$ cat src/rtl/operand_fetch_stage_if.sv
// Handshake bundles around the operand fetch stage.
//   fetch_if : fetch -> stage. master = fetch unit, slave = operand fetch stage.
//              in_valid/in_instr/in_pc flow downstream, in_ready flows back.
//   exec_if  : stage -> execute. master = operand fetch stage, slave = execute.
//              out_valid and the latched instruction fields flow downstream,
//              out_ready flows back.

interface fetch_if #(
  parameter int DATA_W = 16
);
  logic              in_valid;
  logic              in_ready;
  logic [DATA_W-1:0] in_instr;
  logic [DATA_W-1:0] in_pc;

  modport master (output in_valid, output in_instr, output in_pc, input in_ready);
  modport slave  (input in_valid, input in_instr, input in_pc, output in_ready);
endinterface

interface exec_if #(
  parameter int DATA_W = 16,
  parameter int RIDX_W = 4
);
  logic              out_valid;
  logic              out_ready;
  logic [3:0]        out_opcode;
  logic [RIDX_W-1:0] out_rd;
  logic [DATA_W-1:0] out_a;
  logic [DATA_W-1:0] out_b;
  logic [DATA_W-1:0] out_pc;

  modport master (output out_valid, output out_opcode, output out_rd, output out_a,
                  output out_b, output out_pc, input out_ready);
  modport slave  (input out_valid, input out_opcode, input out_rd, input out_a,
                  input out_b, input out_pc, output out_ready);
endinterface

$ cat src/rtl/operand_fetch_stage.sv
// Operand fetch stage sitting directly upstream of the 16x16 register file.
// Splits the incoming instruction into register read addresses, captures both
// read operands (with writeback bypass) into a one-entry valid/ready register
// feeding execute, and stalls fetch on a load-use hazard.
// Ports:
//   clk, reset              rising-edge clock, synchronous active-high reset
//   fetch (fetch_if.slave)  in_valid/in_ready/in_instr/in_pc from fetch
//   exec  (exec_if.master)  out_valid/out_ready/opcode/rd/a/b/pc to execute
//   rf_reg1, rf_reg2        register file read addresses (from in_instr rs/rt)
//   rf_read1, rf_read2      register file read data (combinational)
//   wb_w_flag, wb_write_code, wb_w_data  writeback port (same as RF write)
//   ex_load_valid, ex_load_rd            load currently in execute
//   flush                   squash held and incoming instruction

module operand_fetch_stage #(
  parameter int DATA_W    = 16,
  parameter int RIDX_W    = 4,
  parameter int BYPASS_EN = 1
) (
  input  logic              clk,
  input  logic              reset,
  fetch_if.slave            fetch,
  exec_if.master            exec,
  output logic [DATA_W-1:0] rf_reg1,
  output logic [DATA_W-1:0] rf_reg2,
  input  logic [DATA_W-1:0] rf_read1,
  input  logic [DATA_W-1:0] rf_read2,
  input  logic              wb_w_flag,
  input  logic [DATA_W-1:0] wb_write_code,
  input  logic [DATA_W-1:0] wb_w_data,
  input  logic              ex_load_valid,
  input  logic [RIDX_W-1:0] ex_load_rd,
  input  logic              flush
);

  localparam int   PAD_W  = DATA_W - RIDX_W;
  localparam logic BYP_ON = (BYPASS_EN != 0);

  // Writeback forwarding: the register file commits on the same edge this
  // stage samples, so a matching writeback must replace the stale read data.
  // The compare is against the full writeback code, so codes above 15 never hit.
  function automatic logic [DATA_W-1:0] bypass_sel(
    input logic              wb_en,
    input logic [DATA_W-1:0] wb_code,
    input logic [DATA_W-1:0] wb_data,
    input logic [RIDX_W-1:0] idx,
    input logic [DATA_W-1:0] dflt
  );
    logic [DATA_W-1:0] idx_ext;
    idx_ext = {{PAD_W{1'b0}}, idx};
    if (wb_en && (wb_code == idx_ext)) begin
      bypass_sel = wb_data;
    end else begin
      bypass_sel = dflt;
    end
  endfunction

  logic [RIDX_W-1:0] rs_s, rt_s;
  logic              hazard_s, ready_s, accept_s, byp_en_s;

  logic              out_valid_r, valid_n_s;
  logic [3:0]        opcode_r, opcode_n_s;
  logic [RIDX_W-1:0] rd_r, rd_n_s;
  logic [RIDX_W-1:0] rs_r, rs_n_s;
  logic [RIDX_W-1:0] rt_r, rt_n_s;
  logic [DATA_W-1:0] a_r, a_n_s;
  logic [DATA_W-1:0] b_r, b_n_s;
  logic [DATA_W-1:0] pc_r, pc_n_s;

  assign rs_s     = fetch.in_instr[7:4];
  assign rt_s     = fetch.in_instr[3:0];
  assign rf_reg1  = {{PAD_W{1'b0}}, rs_s};
  assign rf_reg2  = {{PAD_W{1'b0}}, rt_s};
  assign byp_en_s = BYP_ON && wb_w_flag;

  assign hazard_s = ex_load_valid && ((ex_load_rd == rs_s) || (ex_load_rd == rt_s));
  // Ready deliberately ignores in_valid so fetch can use it without a loop.
  assign ready_s  = !flush && !hazard_s && (!out_valid_r || exec.out_ready);
  assign accept_s = fetch.in_valid && ready_s;

  assign fetch.in_ready  = ready_s;
  assign exec.out_valid  = out_valid_r;
  assign exec.out_opcode = opcode_r;
  assign exec.out_rd     = rd_r;
  assign exec.out_a      = a_r;
  assign exec.out_b      = b_r;
  assign exec.out_pc     = pc_r;

  // Next-state of the pipeline register: flush, accept, drain, held refresh.
  always_comb begin
    valid_n_s  = out_valid_r;
    opcode_n_s = opcode_r;
    rd_n_s     = rd_r;
    rs_n_s     = rs_r;
    rt_n_s     = rt_r;
    a_n_s      = a_r;
    b_n_s      = b_r;
    pc_n_s     = pc_r;
    if (flush) begin
      // Data keeps its old (defined) value; only the valid bit is squashed.
      valid_n_s = 1'b0;
    end else if (accept_s) begin
      valid_n_s  = 1'b1;
      opcode_n_s = fetch.in_instr[15:12];
      rd_n_s     = fetch.in_instr[11:8];
      rs_n_s     = rs_s;
      rt_n_s     = rt_s;
      a_n_s      = bypass_sel(byp_en_s, wb_write_code, wb_w_data, rs_s, rf_read1);
      b_n_s      = bypass_sel(byp_en_s, wb_write_code, wb_w_data, rt_s, rf_read2);
      pc_n_s     = fetch.in_pc;
    end else if (out_valid_r && exec.out_ready) begin
      valid_n_s = 1'b0;
    end else if (out_valid_r) begin
      // Stalled by execute: keep held operands current with later writebacks.
      a_n_s = bypass_sel(byp_en_s, wb_write_code, wb_w_data, rs_r, a_r);
      b_n_s = bypass_sel(byp_en_s, wb_write_code, wb_w_data, rt_r, b_r);
    end else begin
      valid_n_s = 1'b0;
    end
  end

  // Pipeline register with synchronous reset.
  always_ff @(posedge clk) begin
    if (reset) begin
      out_valid_r <= 1'b0;
      opcode_r    <= 4'h0;
      rd_r        <= {RIDX_W{1'b0}};
      rs_r        <= {RIDX_W{1'b0}};
      rt_r        <= {RIDX_W{1'b0}};
      a_r         <= {DATA_W{1'b0}};
      b_r         <= {DATA_W{1'b0}};
      pc_r        <= {DATA_W{1'b0}};
    end else begin
      out_valid_r <= valid_n_s;
      opcode_r    <= opcode_n_s;
      rd_r        <= rd_n_s;
      rs_r        <= rs_n_s;
      rt_r        <= rt_n_s;
      a_r         <= a_n_s;
      b_r         <= b_n_s;
      pc_r        <= pc_n_s;
    end
  end

endmodule

$ cat src/flat_wrapper.sv
// flat-port wrapper written by rule: the top's interface ports become plain ports
module operand_fetch_stage_flat 
#(
  parameter int DATA_W    = 16,
  parameter int RIDX_W    = 4,
  parameter int BYPASS_EN = 1
)
  (clk, reset, rf_reg1, rf_reg2, rf_read1, rf_read2, wb_w_flag, wb_write_code, wb_w_data, ex_load_valid, ex_load_rd, flush, fetch_in_valid, fetch_in_instr, fetch_in_pc, fetch_in_ready, exec_out_valid, exec_out_opcode, exec_out_rd, exec_out_a, exec_out_b, exec_out_pc, exec_out_ready);
  fetch_if #(.DATA_W(DATA_W)) fetch_i ();
  exec_if #(.DATA_W(DATA_W), .RIDX_W(RIDX_W)) exec_i ();
  input  logic clk;
  input  logic reset;
  output logic [DATA_W-1:0] rf_reg1;
  output logic [DATA_W-1:0] rf_reg2;
  input  logic [DATA_W-1:0] rf_read1;
  input  logic [DATA_W-1:0] rf_read2;
  input  logic wb_w_flag;
  input  logic [DATA_W-1:0] wb_write_code;
  input  logic [DATA_W-1:0] wb_w_data;
  input  logic ex_load_valid;
  input  logic [RIDX_W-1:0] ex_load_rd;
  input  logic flush;
  input wire logic [$bits(fetch_i.in_valid)-1:0] fetch_in_valid;
  input wire logic [$bits(fetch_i.in_instr)-1:0] fetch_in_instr;
  input wire logic [$bits(fetch_i.in_pc)-1:0] fetch_in_pc;
  output wire logic [$bits(fetch_i.in_ready)-1:0] fetch_in_ready;
  output wire logic [$bits(exec_i.out_valid)-1:0] exec_out_valid;
  output wire logic [$bits(exec_i.out_opcode)-1:0] exec_out_opcode;
  output wire logic [$bits(exec_i.out_rd)-1:0] exec_out_rd;
  output wire logic [$bits(exec_i.out_a)-1:0] exec_out_a;
  output wire logic [$bits(exec_i.out_b)-1:0] exec_out_b;
  output wire logic [$bits(exec_i.out_pc)-1:0] exec_out_pc;
  input wire logic [$bits(exec_i.out_ready)-1:0] exec_out_ready;
  assign fetch_i.in_valid = fetch_in_valid;
  assign fetch_i.in_instr = fetch_in_instr;
  assign fetch_i.in_pc = fetch_in_pc;
  assign fetch_in_ready = fetch_i.in_ready;
  assign exec_out_valid = exec_i.out_valid;
  assign exec_out_opcode = exec_i.out_opcode;
  assign exec_out_rd = exec_i.out_rd;
  assign exec_out_a = exec_i.out_a;
  assign exec_out_b = exec_i.out_b;
  assign exec_out_pc = exec_i.out_pc;
  assign exec_i.out_ready = exec_out_ready;
  operand_fetch_stage #(.DATA_W(DATA_W), .RIDX_W(RIDX_W), .BYPASS_EN(BYPASS_EN)) u_core (.clk(clk), .reset(reset), .fetch(fetch_i), .exec(exec_i), .rf_reg1(rf_reg1), .rf_reg2(rf_reg2), .rf_read1(rf_read1), .rf_read2(rf_read2), .wb_w_flag(wb_w_flag), .wb_write_code(wb_write_code), .wb_w_data(wb_w_data), .ex_load_valid(ex_load_valid), .ex_load_rd(ex_load_rd), .flush(flush));
endmodule
$ cat config.mk
export PLATFORM = asap7
export DESIGN_NAME = operand_fetch_stage_flat
export DESIGN_NICKNAME = d
export VERILOG_FILES = /design/src/rtl/operand_fetch_stage_if.sv /design/src/rtl/operand_fetch_stage.sv /design/src/flat_wrapper.sv
export SDC_FILE = /design/constraint.sdc
export NUM_CORES = 1
export LEC_CHECK = 0
export ABC_CLOCK_PERIOD_IN_PS = 250
export BUFFER_PORTS_ARGS = -buffer_cell BUFx2_ASAP7_75t_R
export CORE_MARGIN = 1
export CORE_UTILIZATION = 45
export CORNER = BC
export CTS_BUF_LIST = BUFx2_ASAP7_75t_R BUFx4_ASAP7_75t_R BUFx8_ASAP7_75t_R
export DETAILED_ROUTE_END_ITERATION = 10
export GPL_TIMING_DRIVEN = 0
export PLACE_DENSITY = 0.8
export SETUP_SLACK_MARGIN = 50.0
export SLEW_MARGIN = 20
export SYNTH_ARGS = -nofsm -noshare
export SYNTH_HDL_FRONTEND = slang
export SYNTH_SLANG_ARGS = --single-unit
$ cat constraint.sdc
# times in ps, capacitances in fF
create_clock -name clk -period 250 [get_ports clk]
set_clock_uncertainty 10 [all_clocks]
set_input_delay 62.5 -clock clk [delete_from_list [all_inputs] [get_ports clk]]
set_output_delay 62.5 -clock clk [all_outputs]
set_load 2 [all_outputs]
# == Word-level counts from Yosys, hierarchy flattened ==
# Cells that the tools add are included.
# totals
mem_count,0
romBits,0
reg_bits,65
output_inout_bits,90
ram_bits,0
elab_cells,50
latch_bits,0
input_bits,107
# op_classes
order_cmp,0
add_sub_neg,0
eq_ne,7
n_bitwise,1
multipliers,0
reduce_logical,21
n_div,0
mux,13
shifts,0
# ops
cell,n
16-bit two-way mux,10
16-bit by 4-bit equality test with 1-bit output,4
1-bit logical AND,9
4-bit equality test,2
4-bit AND reduction,2
2-bit nonzero test,3
1-bit zero test,3
1-bit two-way mux,3
1-bit logical OR,2
2-bit by 1-bit inequality test with 1-bit output (second input constant),1
2-bit AND reduction,1
2-bit OR reduction,1
1-bit NOT,1

# == Depth between registers and ports, before layout ==
# Gate-level depths: netlist (run 1).
# depth
depth_word,9
mapped_depth,9
mapped_depth_nobuf,6

# == Worst setup path before layout (run 1) ==
# No wires, ideal clock.
# synth_path
kind,in2out
start,input port fetch_in_instr[4]
end,output port fetch_in_ready
path_stages,6
path_slack_ps,-27.0
t_arrival_ps,204.5
required_ps,177.5
path_buffers,2
path_cell_list,XNOR2x2 > AND4x1 > OAI21x1 > BUFx4f > BUFx3 > OA211x2
# synth_via
elab_chain_cells,6
# synth_lines
item,line_no,source
from (decl),flat_wrapper.sv:24,input wire logic [$bits(fetch_i.in_instr)-1:0] fetch_in_instr;
4-bit equality test,operand_fetch_stage.sv:76,assign hazard_s = ex_load_valid && ((ex_load_rd == rs_s) || (ex_load_rd == rt_s));
1-bit logical OR,operand_fetch_stage.sv:76,
1-bit logical AND,operand_fetch_stage.sv:76,
1-bit zero test,operand_fetch_stage.sv:78,assign ready_s = !flush && !hazard_s && (!out_valid_r || exec.out_ready);
1-bit logical AND (2 in series),operand_fetch_stage.sv:78,
to (decl),flat_wrapper.sv:26,output wire logic [$bits(fetch_i.in_ready)-1:0] fetch_in_ready;
# No other way between the ends.

# == Final worst setup path (run 1) ==
# layout_path
start,input port ex_load_rd[1]
end,output port fetch_in_ready
# layout_via
elab_chain_cells,6
elab_cells_between_ends,7
classes_between,eq/ne (2); reduce/logical (5)
# layout_lines
item,line_no,source
from (decl),flat_wrapper.sv:21,input logic [RIDX_W-1:0] ex_load_rd;
4-bit equality test,operand_fetch_stage.sv:76,
1-bit logical OR *,operand_fetch_stage.sv:76,
1-bit logical AND *,operand_fetch_stage.sv:76,
1-bit zero test *,operand_fetch_stage.sv:78,
1-bit logical AND * (2 in series),operand_fetch_stage.sv:78,
# Mark *: on every way between the ends. The rest lies on a longest branch, timed or not.

==> flow_summary.ini, run 1 <==
[critical_path]
r2r_cells = 7
path_class = in -> out
worstPathRequired_ps = 178
crit_path_end_kind = output port
critPathArrivalTime_ps = 203
startpoint_type = input port
worstPathMaxFanout = 2

[power]
max-vdd-ir-drop_mv = 7.80
p_clk_share_pct = 23.2
switchingPower_w = 0.000303
combPwrFrac_pct = 33.5
p_seq_share_pct = 43.3
p_per_area_nw_per_um2 = 13700
sw_frac_of_total_pct = 29.2
intPower_w = 0.000734
p_leak_nw = 51.6

[floorplanning]
die-area_um2 = 164
fp.dieH_um = 12.8
core-area_um2 = 113
dieWidth_um = 12.8
rows = 39
ios = 197
start_util_pct = 46.6

[cells_and_area]
diodes = 0
layout_commonest_cell = BUFx2
area_growth_pct = 43.6
fin_cells = 752
final_cell_mix = BUFx2 (200), OA211x2 (66), DFFHQNx1 (65)
fin_nets = 778
fillers = 574
drive_gt1_share_pct = 57.4

[clocking]
clockBufferDepth = 2
cts_sinks = 65
postCtsHoldBufs = 0
cts_htree_levels = 3
cts_tree = built
clk_pin_slew_ps = 17
cts_buffers = 9
clkLatencyLatePin_ps = 45
cts_root_buf = BUFx4

[sta]
fin_crit_sh_pct = 110
drv_slew = 0
fin_ws_ps = -25.1
slew_headroom_pct = 90.2
finalCriticalPeriod_ps = 275
setup_violations = 1
rsz0062_at_grt = true
worstMarginPinSlew_ps = 31.3
finalHoldViolCount = 0
fmax_mhz = 3640

[place]
place.gp.congestion = 0.555
hpwl_mm = 1.17
io_buffer_count = 172
place_ws_ps = -62.0
place_inst = 709

[status]
status = complete, but fails checks
failed_checks = setup timing

[global_routing]
grt_usage_pct = 11.0
grt_pass1_wl_mm = 2.31
grt_max_degree = 11
grt_overflow = 0
first_global_vias = 4847

[synth]
yosys_register_bits = 65
synth_cell_types = 23
syn_area_um2 = 52.7
syn_inst = 436
synthTopCellsByArea = DFFHQNx1 (36%), OA211x2 (15%), AO21x1 (9.8%), NAND2x1 (6.8%), BUFx2 (6.8%)
synth_top_cell_area_share_pct = 36.0
avgSynthCellArea_um2 = 0.121
synth_top_cell_by_area = DFFHQNx1
yosysWarnings = 1
yosysSeqAreaShare_pct = 36.0

[hold_path]
hold_path_class = in -> reg
whs_path_depth = 2

[route]
drtAntennaViolNets = 0
viasPerCell = 6.45
vias = 4848
drc = 0
post_drt_wl_per_cell_um = 2.02
drt_pass1_iterations = 3
first_iter_violations = 143
postRouteWirelength_mm = 1.52

[run]
maxCapViolations = 0
-- sequential cells by signal (all words and copies together), names as in the netlist --
name and count:
u_core.rs_r 4, u_core.exec.out_rd 4, u_core.exec.out_pc 16, u_core.exec.out_a 16, u_core.exec.out_valid 1, u_core.exec.out_b 16
u_core.rt_r 4, u_core.exec.out_opcode 4
-- power groups by stage --
stage                     Combinational [W]  Clock, W  Sequential, W
after floorplan                    0.000211         0       0.000460
after global placement             0.000304         0       0.000462
after global routing               0.000361  0.000254       0.000451
after CTS                          0.000338  0.000239       0.000449
after detailed placement           0.000306         0       0.000462
final                              0.000347  0.000240       0.000450
-- final timing paths --
| kind | start | to | slack (ps) |
|---|---|---|---|
| worst max-delay path | ex_load_rd[1] | fetch_in_ready | -25 |
| worst min-delay path | fetch_in_instr[13] | u_core.exec.out_opcode[1] | 25 |
| worst max register to register | u_core.exec.out_valid | u_core.exec.out_b[4] | 36 |
| worst min register to register | u_core.exec.out_a[7] | u_core.exec.out_a[7] | 47 |
-- metal layers --
layer | global-route usage [%] | part of all wire, % | wire [um] | vias to the layer above
M7 | 0 | 0 | 0 | -
M6 | 0 | 0 | 0 | 0
M5 | 4.49 | 6.0 | 92 | 0
M4 | 7.34 | 17 | 261 | 103
M3 | 20.4 | 44 | 672 | 441
M2 | 22.1 | 33 | 496 | 2416
M1 | - | - | - | 1888
-- through the flow --
step                cell area, um^2  setup TNS, ps  utilization (%)  hold WS, ps  total power, W
floorplan                      54.1          -19.3                -         45.4        0.000671
global placement               68.9           -676             60.9         46.4        0.000765
detailed placement             68.9           -760             60.9         46.5        0.000768
CTS                            74.6          -25.0             65.9         24.7         0.00103
global route                   75.7          -27.5             66.9         22.2         0.00107
finish                         75.7          -25.1             66.9         24.8         0.00104
-- synth_stat cells --
master	count
OAI21x1	1
BUFx2	49
OR2x4	1
XNOR2x2	16
AND4x1	2
AND3x1	33
BUFx4f	1
OR4x1	7
BUFx6f	6
OA31x2	2
BUFx3	8
AO21x1	59
OA211x2	66
OA21x2	2
XOR2x2	8
TIELOx1	1
NOR2x1	1
DFFHQNx1	65
OR3x1	1
NAND2x2	2
NAND2x1	41
OR5x1	3
INVx1	61
-- final cells by class --
type / instances / area [um^2] / share of cell area, %
tap: 78 / 2.27 / 3.00
tie: 24 / 1.05 / 1.39
clock inverter: 4 / 0.262 / 0.347
inverter: 61 / 2.68 / 3.54
multi-input combinational: 245 / 26.3 / 34.7
clock buffer: 10 / 0.991 / 1.31
buffer: 64 / 6.17 / 8.14
sequential: 65 / 19.0 / 25.0
timing repair buffer: 201 / 17.1 / 22.5
-- critical path: stages --
cell     delay, ps
BUFx12f         10
XNOR2x2         20
AND4x1          28
OAI21x1         13
BUFx6f          16
BUFx12f         12
OA211x2         25
BUFx6f          13
-- cell families after synthesis --
group                  after synthesis  share of synthesized area [%]
flip-flops                          65                           36.0
buffers and inverters              125                           15.0
XOR/XNOR                            24                           7.30
other                                1                         0.0830
AND/OR/NAND/NOR                     91                           15.8
AO/OA/AOI/OAI                      130                           25.8
-- timing repair --
item                       CTS  global route
setup buffers               19             4
cloned                       6             0
pin swaps                   63            16
setup endpoints to repair   65            54
resized for setup           68            15
Power figures use the tool's default switching activity.
==> inputs of run 2 (changes only) <==
Settings changed: ABC_CLOCK_PERIOD_IN_PS 250 to 235.
Clock period 250 ps to 235 ps, I/O delays scaled along.
==> run 2 against run 1 <==
Effect of this change:
- the run still ends with setup timing unresolved
- clock power is 6% higher
- cell area is 5.2% higher
- routed wire length is 5.3% higher
- register-to-register slack worse by 21 ps
- sequential cell count stayed put
- die area stayed put
- first-iteration DRC count is 7.0% lower
- power is 9.4% higher
- sequential share of layout area is 1.2 points lower
==> flow_summary.ini, run 2 (same netlist as run 1, synthesis figures left out) <==
[place]
io_buffer_count = 172
place.gp.congestion = 0.555
hpwl_mm = 1.17
place_inst = 709

[critical_path]
slowest_delay_ps = 27
crit_slowest_cell = AND4x1
r2r-start = u_core.rt_r[2]
startpoint_type = input port
crit_path_end_kind = output port
worstPathCellList = BUFx6f -> XNOR2x2 -> AND4x1 -> OAI21x1 -> BUFx6f -> BUFx12f -> OA211x2 -> BUFx6f
r2r_cells = 7
worstPathMaxFanout = 4
r2r_end = u_core.exec.out_b[4]
worstPathRequired_ps = 166
critPathBufInv = 4
ff2ff_setup_slack_ps = 15
crit_top_cell = BUFx6f
critPathArrivalTime_ps = 198
path_class = in -> out
crit_family = buffers and inverters

[hold_path]
hold_path_end = u_core.exec.out_opcode[0]
whs_path_depth = 2
worstHoldStart = fetch_in_instr[12]
hold_path_class = in -> reg

[sta]
worstMarginPinSlew_ps = 32.4
fin_hold_ws_ps = 21.1
slew_headroom_pct = 89.9
setup_violations = 1
fmax_mhz = 3750
drv_slew = 0
fin_crit_sh_pct = 114
finalCriticalPeriod_ps = 267
fin_ws_ps = -31.9
finalHoldViolCount = 0
rsz0062_at_grt = true
finalSetupTns_ps = -31.9

[clocking]
cts_htree_levels = 3
clkLatencyLatePin_ps = 46
clk_pin_slew_ps = 17
cts_tree = built
cts_buffers = 9
postCtsHoldBufs = 0
cts_sinks = 65
cts_root_buf = BUFx4
clockBufferDepth = 2

[route]
vias = 5048
m2Wirelength_um = 515
drtAntennaViolNets = 0
post_drt_wl_per_cell_um = 2.05
drt_pass1_iterations = 2
drc = 0
dr_wl_m3_um = 734
postRouteWirelength_mm = 1.60
first_iter_violations = 133
wl_m4_um = 267
viasPerCell = 6.45

[floorplanning]
start_util_pct = 46.6
core-area_um2 = 113
rows = 39
dieWidth_um = 12.8
ios = 197
fp.dieH_um = 12.8
die-area_um2 = 164

[global_routing]
grt_overflow = 0
grt_pass1_wl_mm = 2.32
grt_max_degree = 11
grt_usage_pct = 11.0
first_global_vias = 4861

[power]
p_leak_nw = 57.3
p_per_area_nw_per_um2 = 14300
max-vdd-ir-drop_mv = 8.40

[cells_and_area]
layout_commonest_cell = BUFx2
final_cell_mix = BUFx2 (194), OA211x2 (66), DFFHQNx1 (65)
drive_gt1_share_pct = 60.1
fin_cells = 783
fillers = 546
diodes = 0
area_growth_pct = 51.1
fin_nets = 809

[status]
status = complete, but fails checks
failed_checks = setup timing

[run]
maxCapViolations = 0
==> run 2: changes by cell type in the layout (fill, tap and decap cells not counted) <==
cell,change
BUFx2,-6
BUFx6f,+13
BUFx3,+24
NAND2x2,+6
NAND2x1,-6
==> run 2: what timing repair did <==
action,CTS,global route
pin swaps,64,47
gates cloned,7,3
gates resized for setup,77,41
endpoints found under the setup margin,67,84
setup buffers,22,28
==> run 2: power breakdown <==
part           internal, W  total, W  switching, W
Combinational     0.000241  0.000404      0.000163
Sequential        0.000459  0.000477     0.0000174
Clock             0.000104  0.000254      0.000150
Total             0.000804   0.00114      0.000331
==> run 2: cell type report <==
class / instances / area [um^2] / area share (%)
buffer: 64 / 6.46 / 8.11
clock buffer: 10 / 0.991 / 1.24
clock inverter: 4 / 0.262 / 0.330
inverter: 61 / 2.68 / 3.37
multi-input combinational: 245 / 26.6 / 33.4
sequential: 65 / 19.0 / 23.8
tap: 78 / 2.27 / 2.86
tie: 24 / 1.05 / 1.32
timing repair buffer: 232 / 20.3 / 25.5
==> run 2: how the worst max path moves through the flow <==
stage                 startpoint             end  slack [ps]  cells after the start
2_1_floorplan  fetch_in_instr[2]  fetch_in_ready         -27                      6
3_3_place_gp   fetch_in_instr[4]  fetch_in_ready         -68                      8
3_5_place_dp   fetch_in_instr[2]  fetch_in_ready         -69                      8
4_1_cts            ex_load_rd[1]  fetch_in_ready         -33                      8
5_1_grt            ex_load_rd[3]  fetch_in_ready         -35                      8
6_report       fetch_in_instr[6]  fetch_in_ready         -32                      8
==> run 2: routing by layer <==
metal	vias up	GRT usage, %	share of wire, %
M4	108	7.36	17
M5	0	4.46	5.3
M7	-	0	0
M1	1950	-	-
M6	0	0	0
M3	434	20.7	46
M2	2556	22.0	32
==> run 2: through the flow <==
step | utilization, % | instance area [um^2] | total power [W] | setup slack [ps]
2_1_floorplan | - | 54.1 | 0.000714 | -26.8
3_3_place_gp | 60.9 | 68.9 | 0.000814 | -68.3
3_5_place_dp | 60.9 | 68.9 | 0.000817 | -69.5
4_1_cts | 66.5 | 75.2 | 0.00110 | -32.5
5_1_grt | 70.4 | 79.6 | 0.00117 | -34.9
6_report | 70.4 | 79.6 | 0.00114 | -31.9
==> inputs of run 3 (changes only) <==
==> constraint.sdc (replaced) <==
# times in ps, capacitances in fF
create_clock -name clk -period 235 [get_ports clk]
set_clock_uncertainty 10 [all_clocks]
set_input_delay 23.5 -clock clk [delete_from_list [all_inputs] [get_ports clk]]
set_output_delay 23.5 -clock clk [all_outputs]
set_load 2 [all_outputs]
==> run 3 against run 2 <==
Effect of this change:
- the run now ends clean
- hold slack got worse by 20 ps
- non-clock buffer count increased by 41
- power increased by 5.2%
- critical path depth decreased by 1
- cell area increased by 1.5%
- global-route usage increased by 0.50 points
- die area unchanged
- fmax increased by 26%
- sequential power about the same
- sequential share of layout area decreased by 0.34 points
- sequential cell count unchanged
- critical path type is now reg -> reg
- critical endpoint is now u_core.exec.out_a[15]
==> flow_summary.ini, run 3 (same netlist as run 1, synthesis figures left out) <==
[status]
status = finished clean

[route]
wl_m4_um = 283
first_iter_violations = 98
drtAntennaViolNets = 0
m2Wirelength_um = 555
viasPerCell = 6.50
drt_pass1_iterations = 4
vias = 5370
drc = 0
postRouteWirelength_mm = 1.75
dr_wl_m3_um = 829
post_drt_wl_per_cell_um = 2.12

[global_routing]
grt_pass1_wl_mm = 2.40
grt_overflow = 0
grt_max_degree = 12
grt_usage_pct = 11.6
first_global_vias = 5034

[cells_and_area]
post-route-util_pct = 71.4
fin_nets = 850
final_cell_mix = BUFx2 (276), OA211x2 (66), DFFHQNx1 (65)
area_growth_pct = 53.3
drive_gt1_share_pct = 60.6
diodes = 0
layout_commonest_cell = BUFx2

[floorplanning]
die-area_um2 = 164
dieWidth_um = 12.8
core-area_um2 = 113
rows = 39
fp.dieH_um = 12.8
ios = 197
start_util_pct = 46.6

[hold_path]
hold_path_end = u_core.exec.out_b[14]
whs_path_depth = 3
hold_path_class = in -> reg
worstHoldStart = wb_w_data[14]

[critical_path]
ff2ff_setup_slack_ps = 23
startpoint_type = flip-flop
r2r-start = u_core.rs_r[0]
crit_path_end_kind = flip-flop
path_class = reg -> reg
worstPathRequired_ps = 264
worstPathMaxFanout = 7
critPathArrivalTime_ps = 241
r2r_end = u_core.exec.out_a[15]
r2r_cells = 7

[clocking]
clkLatencyLatePin_ps = 47
cts_sinks = 65
cts_tree = built
cts_htree_levels = 3
clk_pin_slew_ps = 16
cts_root_buf = BUFx4
clockBufferDepth = 2
cts_buffers = 9

[power]
max-vdd-ir-drop_mv = 6.58
p_per_area_nw_per_um2 = 14800
finalPower_w = 0.00119
p_leak_nw = 54.8

[sta]
fin_crit_sh_pct = 90.0
finalHoldViolCount = 0
drv_slew = 0
finalCriticalPeriod_ps = 212
rsz0062_at_grt = true
slew_headroom_pct = 90.6
worstMarginPinSlew_ps = 30.0
setup_violations = 0
fmax_mhz = 4730
finalSetupTns_ps = 0

[place]
io_buffer_count = 172
place.gp.congestion = 0.559
hpwl_mm = 1.17

[run]
maxCapViolations = 0
[run 3: changes by cell type in the layout (fill, tap and decap cells not counted), moves of 2 or more]
cell | previous run | this run
BUFx6f | 39 | 31
BUFx3 | 55 | 22
INVx4 | 0 | 2
BUFx8 | 0 | 3
INVx2 | 3 | 1
BUFx2 | 194 | 276
NAND2x2 | 16 | 3
BUFx12f | 8 | 5
BUFx4f | 1 | 3
NAND2x1 | 27 | 40
[run 3: worst max-delay path, stage by stage, from the launching register on]
cell and delay, ps:
DFFHQNx1 44, XNOR2x2 28, OR4x1 29, OA31x2 18, AO21x2 26, BUFx4f 21
NAND2x1 8, OA211x2 20
[run 3: where the power goes]
part,internal (W),leakage [nW],switching [W],total [W]
clock,0.000157,1.35,0.000162,0.000319
combinational,0.000234,42.9,0.000164,0.000399
sequential,0.000459,10.6,0.0000180,0.000477
[run 3: how the worst max path moves through the flow]
stage | startpoint | to | slack [ps] | depth (start not counted)
2_1_floorplan | u_core.rt_r[3] | u_core.exec.out_b[10] | 30 | 7
3_3_place_gp | fetch_in_instr[2] | fetch_in_ready | 2 | 8
3_5_place_dp | fetch_in_instr[2] | fetch_in_ready | 0.5 | 8
4_1_cts | u_core.exec.out_valid | u_core.exec.out_b[14] | 26 | 7
5_1_grt | u_core.exec.out_valid | u_core.exec.out_a[12] | 20 | 7
6_report | u_core.rs_r[0] | u_core.exec.out_a[15] | 23 | 7
[run 3: stage by stage]
stage               worst slack, ps  std cells  hold WS [ps]  instance area (um^2)
CTS                            26.4        799         0.195                  76.9
floorplan                      29.8        459          19.1                  54.3
global route                   19.8        826        0.0280                  80.8
global placement               2.21        709          35.9                  69.1
finish                         23.4        826          1.08                  80.8
detailed placement            0.490        709          36.0                  69.1
[run 3: what timing repair did]
action | in CTS | in global routing
gates resized for setup | 10 | 56
pin swaps | 15 | 18
setup buffers | 14 | 6
setup endpoints to repair | 35 | 66
cloned | 2 | 4
endpoints found under the hold margin | 33 | 19
hold buffers | 58 | 17
[run 3: layout make-up]
| cell class | count | area (um^2) |
|---|---|---|
| Clock inverter | 4 | 0.306 |
| Multi-Input combinational cell | 245 | 25.9 |
| Tie cell | 24 | 1.05 |
| Inverter | 61 | 2.67 |
| Buffer | 64 | 6.31 |
| Timing Repair Buffer | 273 | 21.9 |
| Tap cell | 78 | 2.27 |
| Clock buffer | 12 | 1.44 |
| Sequential cell | 65 | 19.0 |
| Fill cell | 541 | 32.4 |
[run 3: routing by layer]
layer / GRT usage (%) / up-vias
M1: - / 2034
M2: 23.4 / 2723
M3: 21.6 / 505
M4: 7.38 / 106
M5: 4.59 / 2
M6: 0 / 0
M7: 0 / -
